`config.mk`:
```
export PLATFORM = asap7
export DESIGN_NAME = mem_morpher_arbiter
export DESIGN_NICKNAME = d
export VERILOG_FILES = /design/src/rtl/mem_morpher_arbiter.sv
export SDC_FILE = /design/constraint.sdc
export NUM_CORES = 1
export LEC_CHECK = 0
export BUFFER_PORTS_ARGS = -buffer_cell BUFx3_ASAP7_75t_R
export CAP_MARGIN = 20
export CORE_MARGIN = 2.5
export CORE_UTILIZATION = 49
export CORNER = WC
export DETAILED_ROUTE_END_ITERATION = 7
export PLACE_DENSITY = 0.82
export SYNTH_ARGS = -nofsm -noshare
export SYNTH_HDL_FRONTEND = slang
export SYNTH_SLANG_ARGS = --single-unit
```
`constraint.sdc`:
```
# times in ps, capacitances in fF
create_clock -name clock -period 400 [get_ports clock]
set_clock_uncertainty 10 [all_clocks]
set_input_delay 40 -clock clock [delete_from_list [all_inputs] [get_ports clock]]
set_output_delay 40 -clock clock [all_outputs]
set_load 2 [all_outputs]
```
`src/rtl/mem_morpher_arbiter.sv`:
```
// mem_morpher_arbiter: round-robin sharing of the morpher's single line-read port among NREQ requesters,
// one outstanding line at a time, with the returned line held until the winner accepts it.
module mem_morpher_arbiter #(
    parameter int NREQ   = 2,
    parameter int ADDR_W = 64,
    parameter int DATA_W = 256
) (
    input  logic                   clock,
    input  logic                   reset,
    input  logic [NREQ-1:0]        req_valid_i,
    output logic [NREQ-1:0]        req_ready_o,
    input  logic [NREQ*ADDR_W-1:0] req_addr_i,
    output logic [NREQ-1:0]        resp_valid_o,
    input  logic [NREQ-1:0]        resp_ready_i,
    output logic [DATA_W-1:0]      resp_data_o,
    output logic                   mem_valid_o,
    output logic [ADDR_W-1:0]      mem_addr_o,
    input  logic [DATA_W-1:0]      mem_data_i,
    output logic                   busy_o
);
    localparam int IW = $clog2(NREQ);
    typedef enum logic [1:0] {IDLE, ISSUE, RESP} state_t;
    state_t              state_q, state_d;
    logic [IW-1:0]       gnt_q, gnt_d, rr_q, rr_d, win;
    logic [ADDR_W-1:0]   addr_q, addr_d;
    logic [DATA_W-1:0]   data_q, data_d;
    logic                found;
    int                  j;
    // Scan from rr_q upward with wrap; first valid requester wins.
    always_comb begin
        win   = '0;
        found = 1'b0;
        j     = 0;
        for (int k = 0; k < NREQ; k++) begin
            j = int'(rr_q) + k;
            if (j >= NREQ) j = j - NREQ;
            if (!found && req_valid_i[j]) begin
                found = 1'b1;
                win   = IW'(j);
            end
        end
    end
    always_comb begin
        state_d = state_q;
        gnt_d   = gnt_q;
        rr_d    = rr_q;
        addr_d  = addr_q;
        data_d  = data_q;
        case (state_q)
            IDLE: if (found) begin
                state_d = ISSUE;
                gnt_d   = win;
                rr_d    = (win == IW'(NREQ - 1)) ? '0 : win + 1'b1;
                addr_d  = {req_addr_i[int'(win)*ADDR_W + 5 +: ADDR_W - 5], 5'b0};
            end
            ISSUE: begin
                state_d = RESP;
                data_d  = mem_data_i;
            end
            RESP: if (resp_ready_i[gnt_q]) state_d = IDLE;
            default: state_d = IDLE;
        endcase
    end
    always_ff @(posedge clock) begin
        if (!reset) begin
            state_q <= IDLE;
            gnt_q   <= '0;
            rr_q    <= '0;
            addr_q  <= '0;
            data_q  <= '0;
        end else begin
            state_q <= state_d;
            gnt_q   <= gnt_d;
            rr_q    <= rr_d;
            addr_q  <= addr_d;
            data_q  <= data_d;
        end
    end
    assign req_ready_o  = (state_q == IDLE && found) ? NREQ'(1) << win : '0;
    assign resp_valid_o = (state_q == RESP) ? NREQ'(1) << gnt_q : '0;
    assign mem_valid_o  = (state_q == ISSUE);
    assign mem_addr_o   = addr_q;
    assign resp_data_o  = data_q;
    assign busy_o       = (state_q != IDLE);
endmodule

```
# == Word-level counts from Yosys, hierarchy flattened ==
# Cells that the tools add are included.
# totals
register_bits,319
inputBits,390
word_cells,49
# classes
n_addsub,5
n_lt_le_gt_ge,5
eq_ne,4
n_shift,3
muxes,20
reduce_logical,7
# ops
op,n
$shiftx A128 B9 Y59,1
$lt A32 B3 Y1 const B,2
$mux W32,2
$mux W1,13
$add A7 B3 Y8 const B,1
$mux W2,4
$pmux W2 S3,1
$ne A2 B2 Y1 const B,2
$reduce_and A2 Y1,2
$shl A1 B1 Y2 const A,2
$sub A1 B2 Y3 const B,1
$sub A2 B2 Y3 const B,1
$add A1 B1 Y2 const B,1
$eq A2 B1 Y1 const B,1
$eq A2 B2 Y1 const B,1
$ge A1 B2 Y1 const B,1
$ge A2 B2 Y1 const B,1
$logic_and A1 B1 Y1,2
$logic_not A2 Y1,1
$lt A1 B2 Y1 const B,1
$reduce_bool A2 Y1,1
$add A1 B1 Y1 const B,1
$logic_not A1 Y1,1

# == Longest topological paths before layout ==
# Gate-level depths: netlist (run 1).
# logic_depth
word_depth,11
mapped_depth,7

# == Least setup slack after synthesis (run 1) ==
# No wires, ideal clock.
# synth_path
path_kind,reg-to-reg
from,register state_q[0]
to,"register addr_q[54], in the netlist mem_addr_o[54]"
arrival_ps,363.8
required_time_ps,381.4
setup_slack_ps,17.6
stages_incl_launch_ff,8
period_less_slack_ps,382.4
path_cell_list,DFFHQNx1 BUFx6f AND2x4 OA211x2 BUFx3 BUFx6f AO222x2 AND2x2
# synth_via
elab_chain_len,2
# synth_rtl
item,line_no,text
start: declaration,23,"state_t state_q, state_d;"
start signal: assignment,72,state_q <= state_d;
$logic_not A2 Y1,49,case (state_q)
$reduce_and A2 Y1 (no source line),--,
end signal: assignment,75,addr_q <= addr_d;
end: declaration,25,"logic [ADDR_W-1:0] addr_q, addr_d;"
# Every way passes these cells.
# A chain may end at the register's enable or synchronous reset.

# == Final worst setup path (run 1) ==
# layout_path
from,register state_q[0]
to,output resp_valid_o[0]
# layout_via
elab_chain_len,2
# layout_rtl
item,line_no,text
$eq A2 B2 Y1,80,assign resp_valid_o = (state_q == RESP) ? NREQ'(1) << gnt_q : '0;
$mux W2,80,
end: declaration,13,"output logic [NREQ-1:0] resp_valid_o,"
# Every way passes these cells.

==> results_dict.tcl, run 1 <==
set metrics [dict create \
    tritoncts_clock_tree "built" \
    num_io_pins 716 \
    multi_input_area_um2 71.2 \
    gp_routability_congestion 0.594 \
    routedWlPerCell_um 3.31 \
    regToRegStartpoint "state_q[0]$_SDFFE_PN0P_" \
    finalSetupViolations 204 \
    finish.cell_count_without_fillers 3338 \
    remaining_antenna_violation_count 0 \
    whs_ps -2.55 \
    synth_top_cell_area_share_pct 44.8 \
    dominantRegCellSynth "DFFHQNx1_ASAP7_75t_R" \
    cts.htree.levels 2 \
    dpl.hpwl_mm 5.53 \
    postSynthRegisterBits 319 \
    avgViaCountPerCell 7.56 \
    post-place-cells 2224 \
    detailroute.via_count 25200 \
    total_grt_overflow 0 \
    grt_start_max_net_pins 88 \
    run_status "finished, violations left" \
    hold_violations 4 \
    clockRootBuffer "BUFx4_ASAP7_75t_R" \
    synth.most_common_cell "BUFx2_ASAP7_75t_R" \
    detail_route.wirelength_mm 11.0 \
    synthToLayoutAreaGrowth_pct 63.4 \
    drive_gt1_share_pct 70.6 \
    peakVddDrop_v 0.00336 \
    post-layout-total-power_mw 2.25 \
    synth.top_cells.by_area "DFFHQNx1_ASAP7_75t_R 45%, OA211x2_ASAP7_75t_R 14%, BUFx2_ASAP7_75t_R 14%" \
    critical_path_class "reg -> out" \
    critPathLaunchType "flip-flop" \
    hold_path_class "in -> reg" \
    number_of_rows_created_at_floorplan 75 \
    initial_core_util_pct 50.0 \
    crit_slowest_cell "DFFHQNx3_ASAP7_75t_R" \
    synth_seq_area_share_pct 44.8 \
    synth_cell_type_count 21 \
    final.min_clock_period_ps 478 \
    worstPathCellList "BUFx6f > BUFx2 > AND3x1 > BUFx3" \
    worstSkewPairLatency_ps 149 \
    cp_slowest_stage_delay_ps 113 \
    grt_use_total_pct 14.3 \
    synth_common_cells "393 x BUFx2_ASAP7_75t_R, 319 x DFFHQNx1_ASAP7_75t_R, 317 x INVx1_ASAP7_75t_R" \
    floorplan.core_area_um2 416 \
    worst_reg2reg_endpoint "mem_addr_o[47]$_SDFFE_PN0P_" \
    failed_checks "hold timing, setup timing" \
    die_width_um 25.6 \
    regArea_um2 93.0 \
    r2r_cells 8 \
    hold_depth 5 \
    rsz_0062_raised_after_global_routing "yes" \
    worstPathMaxFanout 10 \
    grt_pass1_wl_mm 11.6 \
    syn-instance-count 1716 \
    synth.largest_area_cell "DFFHQNx1_ASAP7_75t_R" \
    syn_area_um2 208 \
    floorplan.die_area_um2 655 \
    nets_final 3551 \
    power.density_nw_per_um2 6620 \
    numCtsBuffers 40 \
    crit_arrival_ps 428 \
    n_fill_cell 988 \
    maximum_buffer_depth_of_the_clock_tree 3 \
    synthArstFlopShare_pct 0 \
    mean_instance_size_in_the_synthesized_netlist_um2 0.121 \
    slew_headroom_pct 39.2 \
    hold-path-endpoint "mem_addr_o[42]$_SDFFE_PN0P_" \
    startpoint_of_the_tightest_hold_check_path "req_addr_i[106]" \
    max_slew.worst_pin.slew_ps 195 \
    die-height_um 25.6 \
    timing_max_transition_violations_final 0 \
    port_bufs 700 \
    timing.final.ws_setup_ps -78.0 \
    drc 0 \
    grt_pass1_vias 18900 \
    drt_pass1_iterations 4 \
    sink_count 319 \
    layout_worst_path_cycle_share_pct 120 \
    worst_setup_path_end_kind "output pin" \
    flop2flop_setup_slack_ps -38 \
    max_cap_viol_count 0 \
    insertedDiodeCount 0 \
    max_clk_rate_mhz 2090 \
    cp.required_ps 350 \
    path_clk_slew_ps 24 \
    power.static_leakage_nw 4870 \
    drtIter0Drc 894 \
    ys_warn_count 1 \
]
-- metal layers --
| metal | routed length [um] | part of all wire [%] | up-vias | GRT usage, % |
|---|---|---|---|---|
| M1 | - | - | 8325 | - |
| M2 | 2640 | 24 | 12300 | 25.2 |
| M3 | 4970 | 45 | 3783 | 26.6 |
| M4 | 2320 | 21 | 853 | 10.8 |
| M5 | 1110 | 10 | 10 | 8.65 |
| M6 | 3 | 0.027 | 0 | 0 |
| M7 | 0 | 0 | - | 0 |
-- stage by stage --
stage	cell area, um2	setup TNS [ps]	util (%)	setup slack, ps
finish	340	-3164	81.7	-78.0
global route	340	-2718	81.7	-91.7
CTS	295	-1925	70.9	-70.7
detailed placement	250	0	60.1	5.42
global placement	250	0	60.1	9.19
floorplan	208	0	-	17.6
-- power by group --
part | internal, mW | total [mW] | switching (mW)
sequential | 0.859 | 0.892 | 0.0315
combinational | 0.405 | 0.747 | 0.338
clock | 0.321 | 0.611 | 0.289
-- cell type report --
class                   count  share of cell area, %
repair buffers           1799                   43.4
flip-flops and latches    319                   27.4
multi-input cells         677                   21.0
inverters                 319                   4.14
clock buffers              65                   2.65
well taps                 150                   1.29
clock inverters             4                 0.0945
tie cells                   5                 0.0644
-- cells by family (layout without fill, tap and decap cells) --
| logic type | count (synthesis) | in the layout | synth area share, % |
|---|---|---|---|
| buffers and inverters | 719 | 2187 | 20.9 |
| AOI/OAI and AO/OA | 352 | 352 | 20.6 |
| and+or+nand+nor | 325 | 325 | 13.7 |
| DFF | 319 | 319 | 44.8 |
| other | 1 | 5 | 0.0211 |
-- how the worst max path moves through the flow --
stage | startpoint | endpoint | cells after the start
after global routing | state_q[0]$_SDFFE_PN0P_ | resp_valid_o[0] | 4
final | state_q[0]$_SDFFE_PN0P_ | resp_valid_o[0] | 4
after detailed placement | state_q[0]$_SDFFE_PN0P_ | mem_addr_o[63]$_SDFFE_PN0P_ | 5
after CTS | state_q[0]$_SDFFE_PN0P_ | req_ready_o[0] | 4
after global placement | state_q[0]$_SDFFE_PN0P_ | mem_addr_o[63]$_SDFFE_PN0P_ | 5
after floorplan | state_q[0]$_SDFFE_PN0P_ | mem_addr_o[54]$_SDFFE_PN0P_ | 7
-- what timing repair did --
item / 4_1_cts / 5_1_grt
endpoints found under the setup margin: 9 / 257
gates cloned: 3 / 13
resized for setup: 30 / 68
hold buffers: 462 / 557
setup buffers: 9 / 5
hold endpoints to repair: 319 / 300
pin swaps: 3 / 1
-- state kept, by name (all words and copies together) (netlist names) --
signal,flops
mem_addr_o,59
state_q,2
rr_q,1
resp_data_o,256
gnt_q,1
-- cells in the final DEF, fill, tap and decap left out --
cell type / instances
BUFx2_ASAP7_75t_R: 1046
BUFx3_ASAP7_75t_R: 715
DFFHQNx1_ASAP7_75t_R: 318
INVx1_ASAP7_75t_R: 317
OA211x2_ASAP7_75t_R: 257
OR3x1_ASAP7_75t_R: 256
AND2x2_ASAP7_75t_R: 61
BUFx8_ASAP7_75t_R: 38
OA21x2_ASAP7_75t_R: 33
AO22x1_ASAP7_75t_R: 30
AO222x2_ASAP7_75t_R: 29
BUFx6f_ASAP7_75t_R: 23
BUFx12f_ASAP7_75t_R: 17
BUFx4f_ASAP7_75t_R: 13
BUFx4_ASAP7_75t_R: 6
TIELOx1_ASAP7_75t_R: 5
INVx3_ASAP7_75t_R: 4
BUFx5_ASAP7_75t_R: 4
NOR2x1_ASAP7_75t_R: 2
AND3x1_ASAP7_75t_R: 2
NAND2x1_ASAP7_75t_R: 2
BUFx10_ASAP7_75t_R: 2
INVx6_ASAP7_75t_R: 1
AND2x4_ASAP7_75t_R: 1
AOI211x1_ASAP7_75t_R: 1
OAI21x1_ASAP7_75t_R: 1
AND4x1_ASAP7_75t_R: 1
AO21x1_ASAP7_75t_R: 1
INVx5_ASAP7_75t_R: 1
DFFHQNx3_ASAP7_75t_R: 1
-- critical path, delay by kind of cell (launching register included) --
kind                   cells  cell delay [ps]
buffers and inverters      3              128
flip-flops                 1              113
AND/OR/NAND/NOR            1               33
Power figures use the tool's default switching activity.
==> run 2: changes to the inputs <==
==> constraint.sdc (replaced) <==
# times in ps, capacitances in fF
create_clock -name clock -period 400 [get_ports clock]
set_clock_uncertainty 10 [all_clocks]
set_input_delay 60 -clock clock [delete_from_list [all_inputs] [get_ports clock]]
set_output_delay 60 -clock clock [all_outputs]
set_load 2 [all_outputs]
==> run 2 against run 1 <==
  * The flow finishes with violations (setup timing)
  * Count of clock-buffer cells in the layout is 2 lower
  * Utilization is 5.1 points lower
  * Sequential share of layout area is 1.8 points higher
  * Total power is 3.6% lower
  * Flip-flop and latch count stayed put
  * Critical path depth stayed put
  * Cell area is 6.2% lower
  * Non-clock buffer count is 275 lower
  * Maximum frequency is 2.9% lower
  * Clock power is 3.9% lower
  * First-iteration DRC count is 0.78% lower
  * Largest power group unchanged
==> results_dict.tcl, run 2 (same netlist as run 1, synthesis figures left out) <==
set metrics [dict create \
    detail_route.wirelength_mm 10.0 \
    crit_arrival_ps 422 \
    m4RoutedLength_mm 2.03 \
    power_report.internal_total_mw 1.54 \
    failed_checks "setup timing" \
    cp.buffers_inverters 2 \
    nets_final 3276 \
    m2_length_mm 2.37 \
    tritoncts_clock_tree "built" \
    timing_max_transition_violations_final 0 \
    sink_count 319 \
    most-common-layout-cells "786 x BUFx2_ASAP7_75t_R, 708 x BUFx3_ASAP7_75t_R, 318 x DFFHQNx1_ASAP7_75t_R" \
    r2r_cells 7 \
    max_clk_rate_mhz 2030 \
    die_width_um 25.6 \
    numCtsBuffers 40 \
    worstPathCellList "AND2x4 > OA211x2 > BUFx12f > BUFx6f" \
    worstPathMaxFanout 3 \
    floorplan.die_area_um2 655 \
    path_clk_slew_ps 23 \
    grt_pass1_vias 18700 \
    detailroute.via_count 23200 \
    finished_cell_area_um2 318 \
    hold_path_class "in -> reg" \
    cp.required_ps 330 \
    initial_core_util_pct 50.0 \
    switching_share_pct 28.6 \
    maximum_buffer_depth_of_the_clock_tree 3 \
    largest_reg_flops 256 \
    worstSkewPairLatency_ps 146 \
    crit_slowest_cell "DFFHQNx3_ASAP7_75t_R" \
    n_fill_cell 1187 \
    layout_worst_path_cycle_share_pct 123 \
    grt_pass1_wl_mm 11.5 \
    timing.critical_path.to "req_ready_o[0]" \
    critPathLaunchType "flip-flop" \
    run_status "finished, violations left" \
    post-place-cells 2220 \
    drc 0 \
    critical_path_class "reg -> out" \
    synthToLayoutAreaGrowth_pct 53.3 \
    peakVddDrop_v 0.00323 \
    max_cap_viol_count 0 \
    p_seq_share_pct 41.0 \
    die-height_um 25.6 \
    regToRegStartpoint "state_q[0]$_SDFFE_PN0P_" \
    floorplan.core_area_um2 416 \
    number_of_rows_created_at_floorplan 75 \
    cp_slowest_stage_delay_ps 112 \
    num_io_pins 716 \
    power.static_leakage_nw 4540 \
    insertedDiodeCount 0 \
    total_switching_power_mw 0.619 \
    hold_violations 0 \
    avgViaCountPerCell 7.57 \
    worst_setup_path_end_kind "output pin" \
    m3_length_mm 4.55 \
    critPathTopFamily "flip-flops" \
    clock_power_share_pct 27.1 \
    routedWlPerCell_um 3.27 \
    dpl_cell_area_um2 250 \
    flop2flop_setup_slack_ps -56 \
    rsz_0062_raised_after_global_routing "yes" \
    dpl.hpwl_mm 5.52 \
    route.top_layer_used "M7" \
    finalSetupViolations 106 \
    drive_gt1_share_pct 67.8 \
    timing.final.ws_setup_ps -92.4 \
    regArea_um2 93.0 \
    mostFrequentLayoutCell "BUFx2_ASAP7_75t_R" \
    cts.htree.levels 2 \
    drt_pass1_iterations 4 \
    worst_reg2reg_endpoint "mem_addr_o[30]$_SDFFE_PN0P_" \
    total_grt_overflow 0 \
    grt_use_total_pct 14.2 \
    power.density_nw_per_um2 6810 \
    multi_input_area_um2 71.5 \
    max_slew.worst_pin.slew_ps 276 \
    finish.cell_count_without_fillers 3060 \
    remaining_antenna_violation_count 0 \
    grt_start_max_net_pins 85 \
    startpoint "state_q[0]$_SDFFE_PN0P_" \
    cp.depth 4 \
    power.combinational.fraction_pct 32.0 \
    slew_headroom_pct 13.8 \
    drtIter0Drc 887 \
    final.min_clock_period_ps 492 \
    clockRootBuffer "BUFx4_ASAP7_75t_R" \
    port_bufs 700 \
    gp_routability_congestion 0.598 \
]
run 2: cell types whose count changed in the layout (fill, tap and decap cells not counted), moves of 2 or more:
cell	delta
AND2x4_ASAP7_75t_R	+4
BUFx6f_ASAP7_75t_R	+2
AND2x2_ASAP7_75t_R	-4
BUFx4f_ASAP7_75t_R	-6
BUFx3_ASAP7_75t_R	-7
BUFx12f_ASAP7_75t_R	-5
BUFx2_ASAP7_75t_R	-260
run 2: how the worst min path moves through the flow:
stage	start	endpoint	slack, ps	depth (start not counted)
floorplan	req_addr_i[5]	mem_addr_o[5]$_SDFFE_PN0P_	95	2
global placement	resp_data_o[252]$_SDFFE_PN0P_	resp_data_o[252]$_SDFFE_PN0P_	104	2
finish	reset	resp_data_o[128]$_SDFFE_PN0P_	8	2
CTS	req_addr_i[103]	mem_addr_o[39]$_SDFFE_PN0P_	-39	3
global route	reset	resp_data_o[128]$_SDFFE_PN0P_	-2	2
detailed placement	resp_data_o[254]$_SDFFE_PN0P_	resp_data_o[254]$_SDFFE_PN0P_	104	2
run 2: repair_timing:
item                       CTS  global route
gates resized for setup     35            32
pin swaps                    3             1
setup endpoints to repair   49           183
hold endpoints to repair   318           149
gates cloned                 2             6
hold buffers               460           296
setup buffers                9             1
run 2: per-layer routing:
metal,track usage [%],vias to the layer above
M5,7.95,24
M2,25.4,11400
M3,26.5,3224
M4,10.6,783
M6,0,4
M7,0,-
M1,-,7772
run 2: cell type report:
class | count | area share, %
Timing Repair Buffer | 1524 | 39.7
Sequential cell | 319 | 29.2
Multi-Input combinational cell | 677 | 22.4
Inverter | 319 | 4.41
Clock buffer | 63 | 2.72
Tap cell | 150 | 1.37
Clock inverter | 3 | 0.0687
Tie cell | 5 | 0.0687
run 2: metrics by stage:
stage	hold WS, ps	setup TNS, ps	worst slack, ps	utilization [%]	power (mW)
after CTS	-38.6	-1327	-94.4	71.0	2.06
after floorplan	94.5	0	17.6	-	1.27
after global routing	-2.32	-2638	-107	76.6	2.20
after detailed placement	104	-17.8	-3.29	60.2	1.44
final	7.90	-2334	-92.4	76.6	2.17
after global placement	104	0	0.634	60.2	1.43
run 2: power by group through the flow:
stage | Combinational (mW) | Sequential, mW | Clock [mW]
after detailed placement | 0.531 | 0.906 | 0
final | 0.693 | 0.888 | 0.587
after global placement | 0.526 | 0.905 | 0
after floorplan | 0.370 | 0.903 | 0
after global routing | 0.708 | 0.890 | 0.604
after CTS | 0.607 | 0.882 | 0.568
==> run 3: changes to the inputs <==
--- a/config.mk
+++ b/config.mk
@@ -11,7 +11,7 @@
 export CORE_UTILIZATION = 49
 export CORNER = WC
 export DETAILED_ROUTE_END_ITERATION = 7
-export PLACE_DENSITY = 0.82
+export PLACE_DENSITY = 0.83
 export SYNTH_ARGS = -nofsm -noshare
 export SYNTH_HDL_FRONTEND = slang
 export SYNTH_SLANG_ARGS = --single-unit
==> run 3 against run 2 <==
  * Maximum frequency up 0.65%
  * Clock power about the same
  * Non-clock buffer count up 5
  * Register-to-register slack worse by 9.9 ps
  * Largest power group unchanged
  * Utilization up 0.14 points
  * Global-route usage up 0.23 points
  * The flow still finishes with violations (setup timing)
  * Setup slack better by 3.2 ps
  * Cell count about the same
  * Die area unchanged
  * Largest cell class unchanged
==> results_dict.tcl, run 3 (same netlist as run 1, synthesis figures left out) <==
set metrics [dict create \
    run_status "finished, violations left" \
    failed_checks "setup timing" \
    cp_slowest_stage_delay_ps 110 \
    finished_cell_area_um2 319 \
    detail_route.wirelength_mm 10.1 \
    worstSkewPairLatency_ps 147 \
    m3_length_mm 4.58 \
    numCtsBuffers 39 \
    grt_use_total_pct 14.4 \
    path_clk_slew_ps 23 \
    cp.buffers_inverters 2 \
    critPathLaunchType "flip-flop" \
    hold_path_class "in -> reg" \
    drive_gt1_share_pct 67.9 \
    num_io_pins 716 \
    power.density_nw_per_um2 6800 \
    slew_headroom_pct 64.1 \
    drtIter0Drc 723 \
    largest_reg_flops 256 \
    initial_core_util_pct 50.0 \
    max_cap_viol_count 0 \
    worstPathCellList "AND2x4 > OA211x2 > BUFx6f > BUFx6f" \
    gp_routability_congestion 0.616 \
    floorplan.core_area_um2 416 \
    grt_start_max_net_pins 64 \
    mostFrequentLayoutCell "BUFx2_ASAP7_75t_R" \
    m2_length_mm 2.40 \
    critical_path_class "reg -> out" \
    insertedDiodeCount 0 \
    cpMostUsedCell "BUFx6f_ASAP7_75t_R" \
    m4RoutedLength_mm 2.12 \
    cp.required_ps 330 \
    drc 0 \
    avgViaCountPerCell 7.59 \
    most-common-layout-cells "785 x BUFx2_ASAP7_75t_R, 708 x BUFx3_ASAP7_75t_R, 318 x DFFHQNx1_ASAP7_75t_R" \
    maximum_buffer_depth_of_the_clock_tree 3 \
    worstPathMaxFanout 3 \
    finalSetupViolations 311 \
    grt_pass1_vias 18900 \
    drt_pass1_iterations 4 \
    hold_violations 0 \
    timing.final.ws_setup_ps -89.2 \
    clockRootBuffer "BUFx4_ASAP7_75t_R" \
    n_fill_cell 1049 \
    max_clk_rate_mhz 2040 \
    synthToLayoutAreaGrowth_pct 53.6 \
    nets_final 3280 \
    critPathTopFamily "flip-flops" \
    dpl.hpwl_mm 5.51 \
    max_slew.worst_pin.slew_ps 115 \
    port_bufs 700 \
    tritoncts_clock_tree "built" \
    die_width_um 25.6 \
    timing_max_transition_violations_final 0 \
    peakVddDrop_v 0.00346 \
    sink_count 319 \
    worst_setup_path_end_kind "output pin" \
    power.static_leakage_nw 4540 \
    detailroute.via_count 23200 \
    routedWlPerCell_um 3.29 \
    die-height_um 25.6 \
    final.min_clock_period_ps 489 \
    dpl_cell_area_um2 250 \
    post-place-cells 2221 \
    finish.cell_count_without_fillers 3062 \
    crit_slowest_cell "DFFHQNx3_ASAP7_75t_R" \
    floorplan.die_area_um2 655 \
    grt_pass1_wl_mm 11.7 \
    rsz_0062_raised_after_global_routing "yes" \
    total_grt_overflow 0 \
    route.top_layer_used "M7" \
    cts.htree.levels 2 \
    number_of_rows_created_at_floorplan 75 \
    remaining_antenna_violation_count 0 \
    finalCoreUtilization_pct 76.8 \
    crit_arrival_ps 419 \
    layout_worst_path_cycle_share_pct 122 \
]
run 3: path summary, 6_finish.rpt:
kind                                 startpoint  slack [ps]                       endpoint  depth (start not counted)
setup / recovery        state_q[0]$_SDFFE_PN0P_         -89                 req_ready_o[0]                          4
hold / removal                   mem_data_i[82]          10   resp_data_o[82]$_SDFFE_PN0P_                          4
setup reg to reg        state_q[0]$_SDFFE_PN0P_         -66  resp_data_o[133]$_SDFFE_PN0P_                          6
hold reg to reg   resp_data_o[242]$_SDFFE_PN0P_         105  resp_data_o[242]$_SDFFE_PN0P_                          2
run 3: timing repair:
action	CTS	global route
setup buffers	12	1
hold endpoints to repair	319	149
pin swaps	3	2
gates resized for setup	47	24
hold buffers	462	295
setup endpoints to repair	58	289
gates cloned	5	3
run 3: report_power, final:
group	switching, mW	total (mW)	internal (mW)
sequential	0.0280	0.889	0.860
clock	0.270	0.584	0.314
combinational	0.317	0.697	0.377
run 3: layer usage:
metal	GRT usage [%]	vias to the layer above
M5	8.02	18
M7	0	-
M2	25.9	11500
M3	27.0	3219
M6	0	2
M1	-	7778
M4	10.6	749
run 3: tightest hold or removal path, cell delays in order:
cell and delay [ps]:
BUFx2_ASAP7_75t_R 20, BUFx3_ASAP7_75t_R 24, OR3x1_ASAP7_75t_R 23, OA211x2_ASAP7_75t_R 34
run 3: layout make-up:
cell class | instances | area, um2 | area share [%]
well taps | 150 | 4.37 | 1.37
clock buffers | 63 | 8.85 | 2.77
repair buffers | 1529 | 127 | 39.9
inverters | 319 | 14.0 | 4.40
flip-flops and latches | 319 | 93.0 | 29.2
multi-input cells | 677 | 71.2 | 22.3
tie cells | 5 | 0.219 | 0.0685
run 3: per-stage QoR:
| stage | setup TNS (ps) | setup WS (ps) | total power [mW] | hold WS (ps) |
|---|---|---|---|---|
| 2_1_floorplan | 0 | 17.6 | 1.27 | 94.5 |
| 3_3_place_gp | -0.0105 | -0.0105 | 1.43 | 104 |
| 3_5_place_dp | 0 | 0.260 | 1.44 | 104 |
| 4_1_cts | -5932 | -87.7 | 2.07 | -38.0 |
| 5_1_grt | -12837 | -105 | 2.20 | -3.58 |
| 6_report | -11325 | -89.2 | 2.17 | 9.68 |
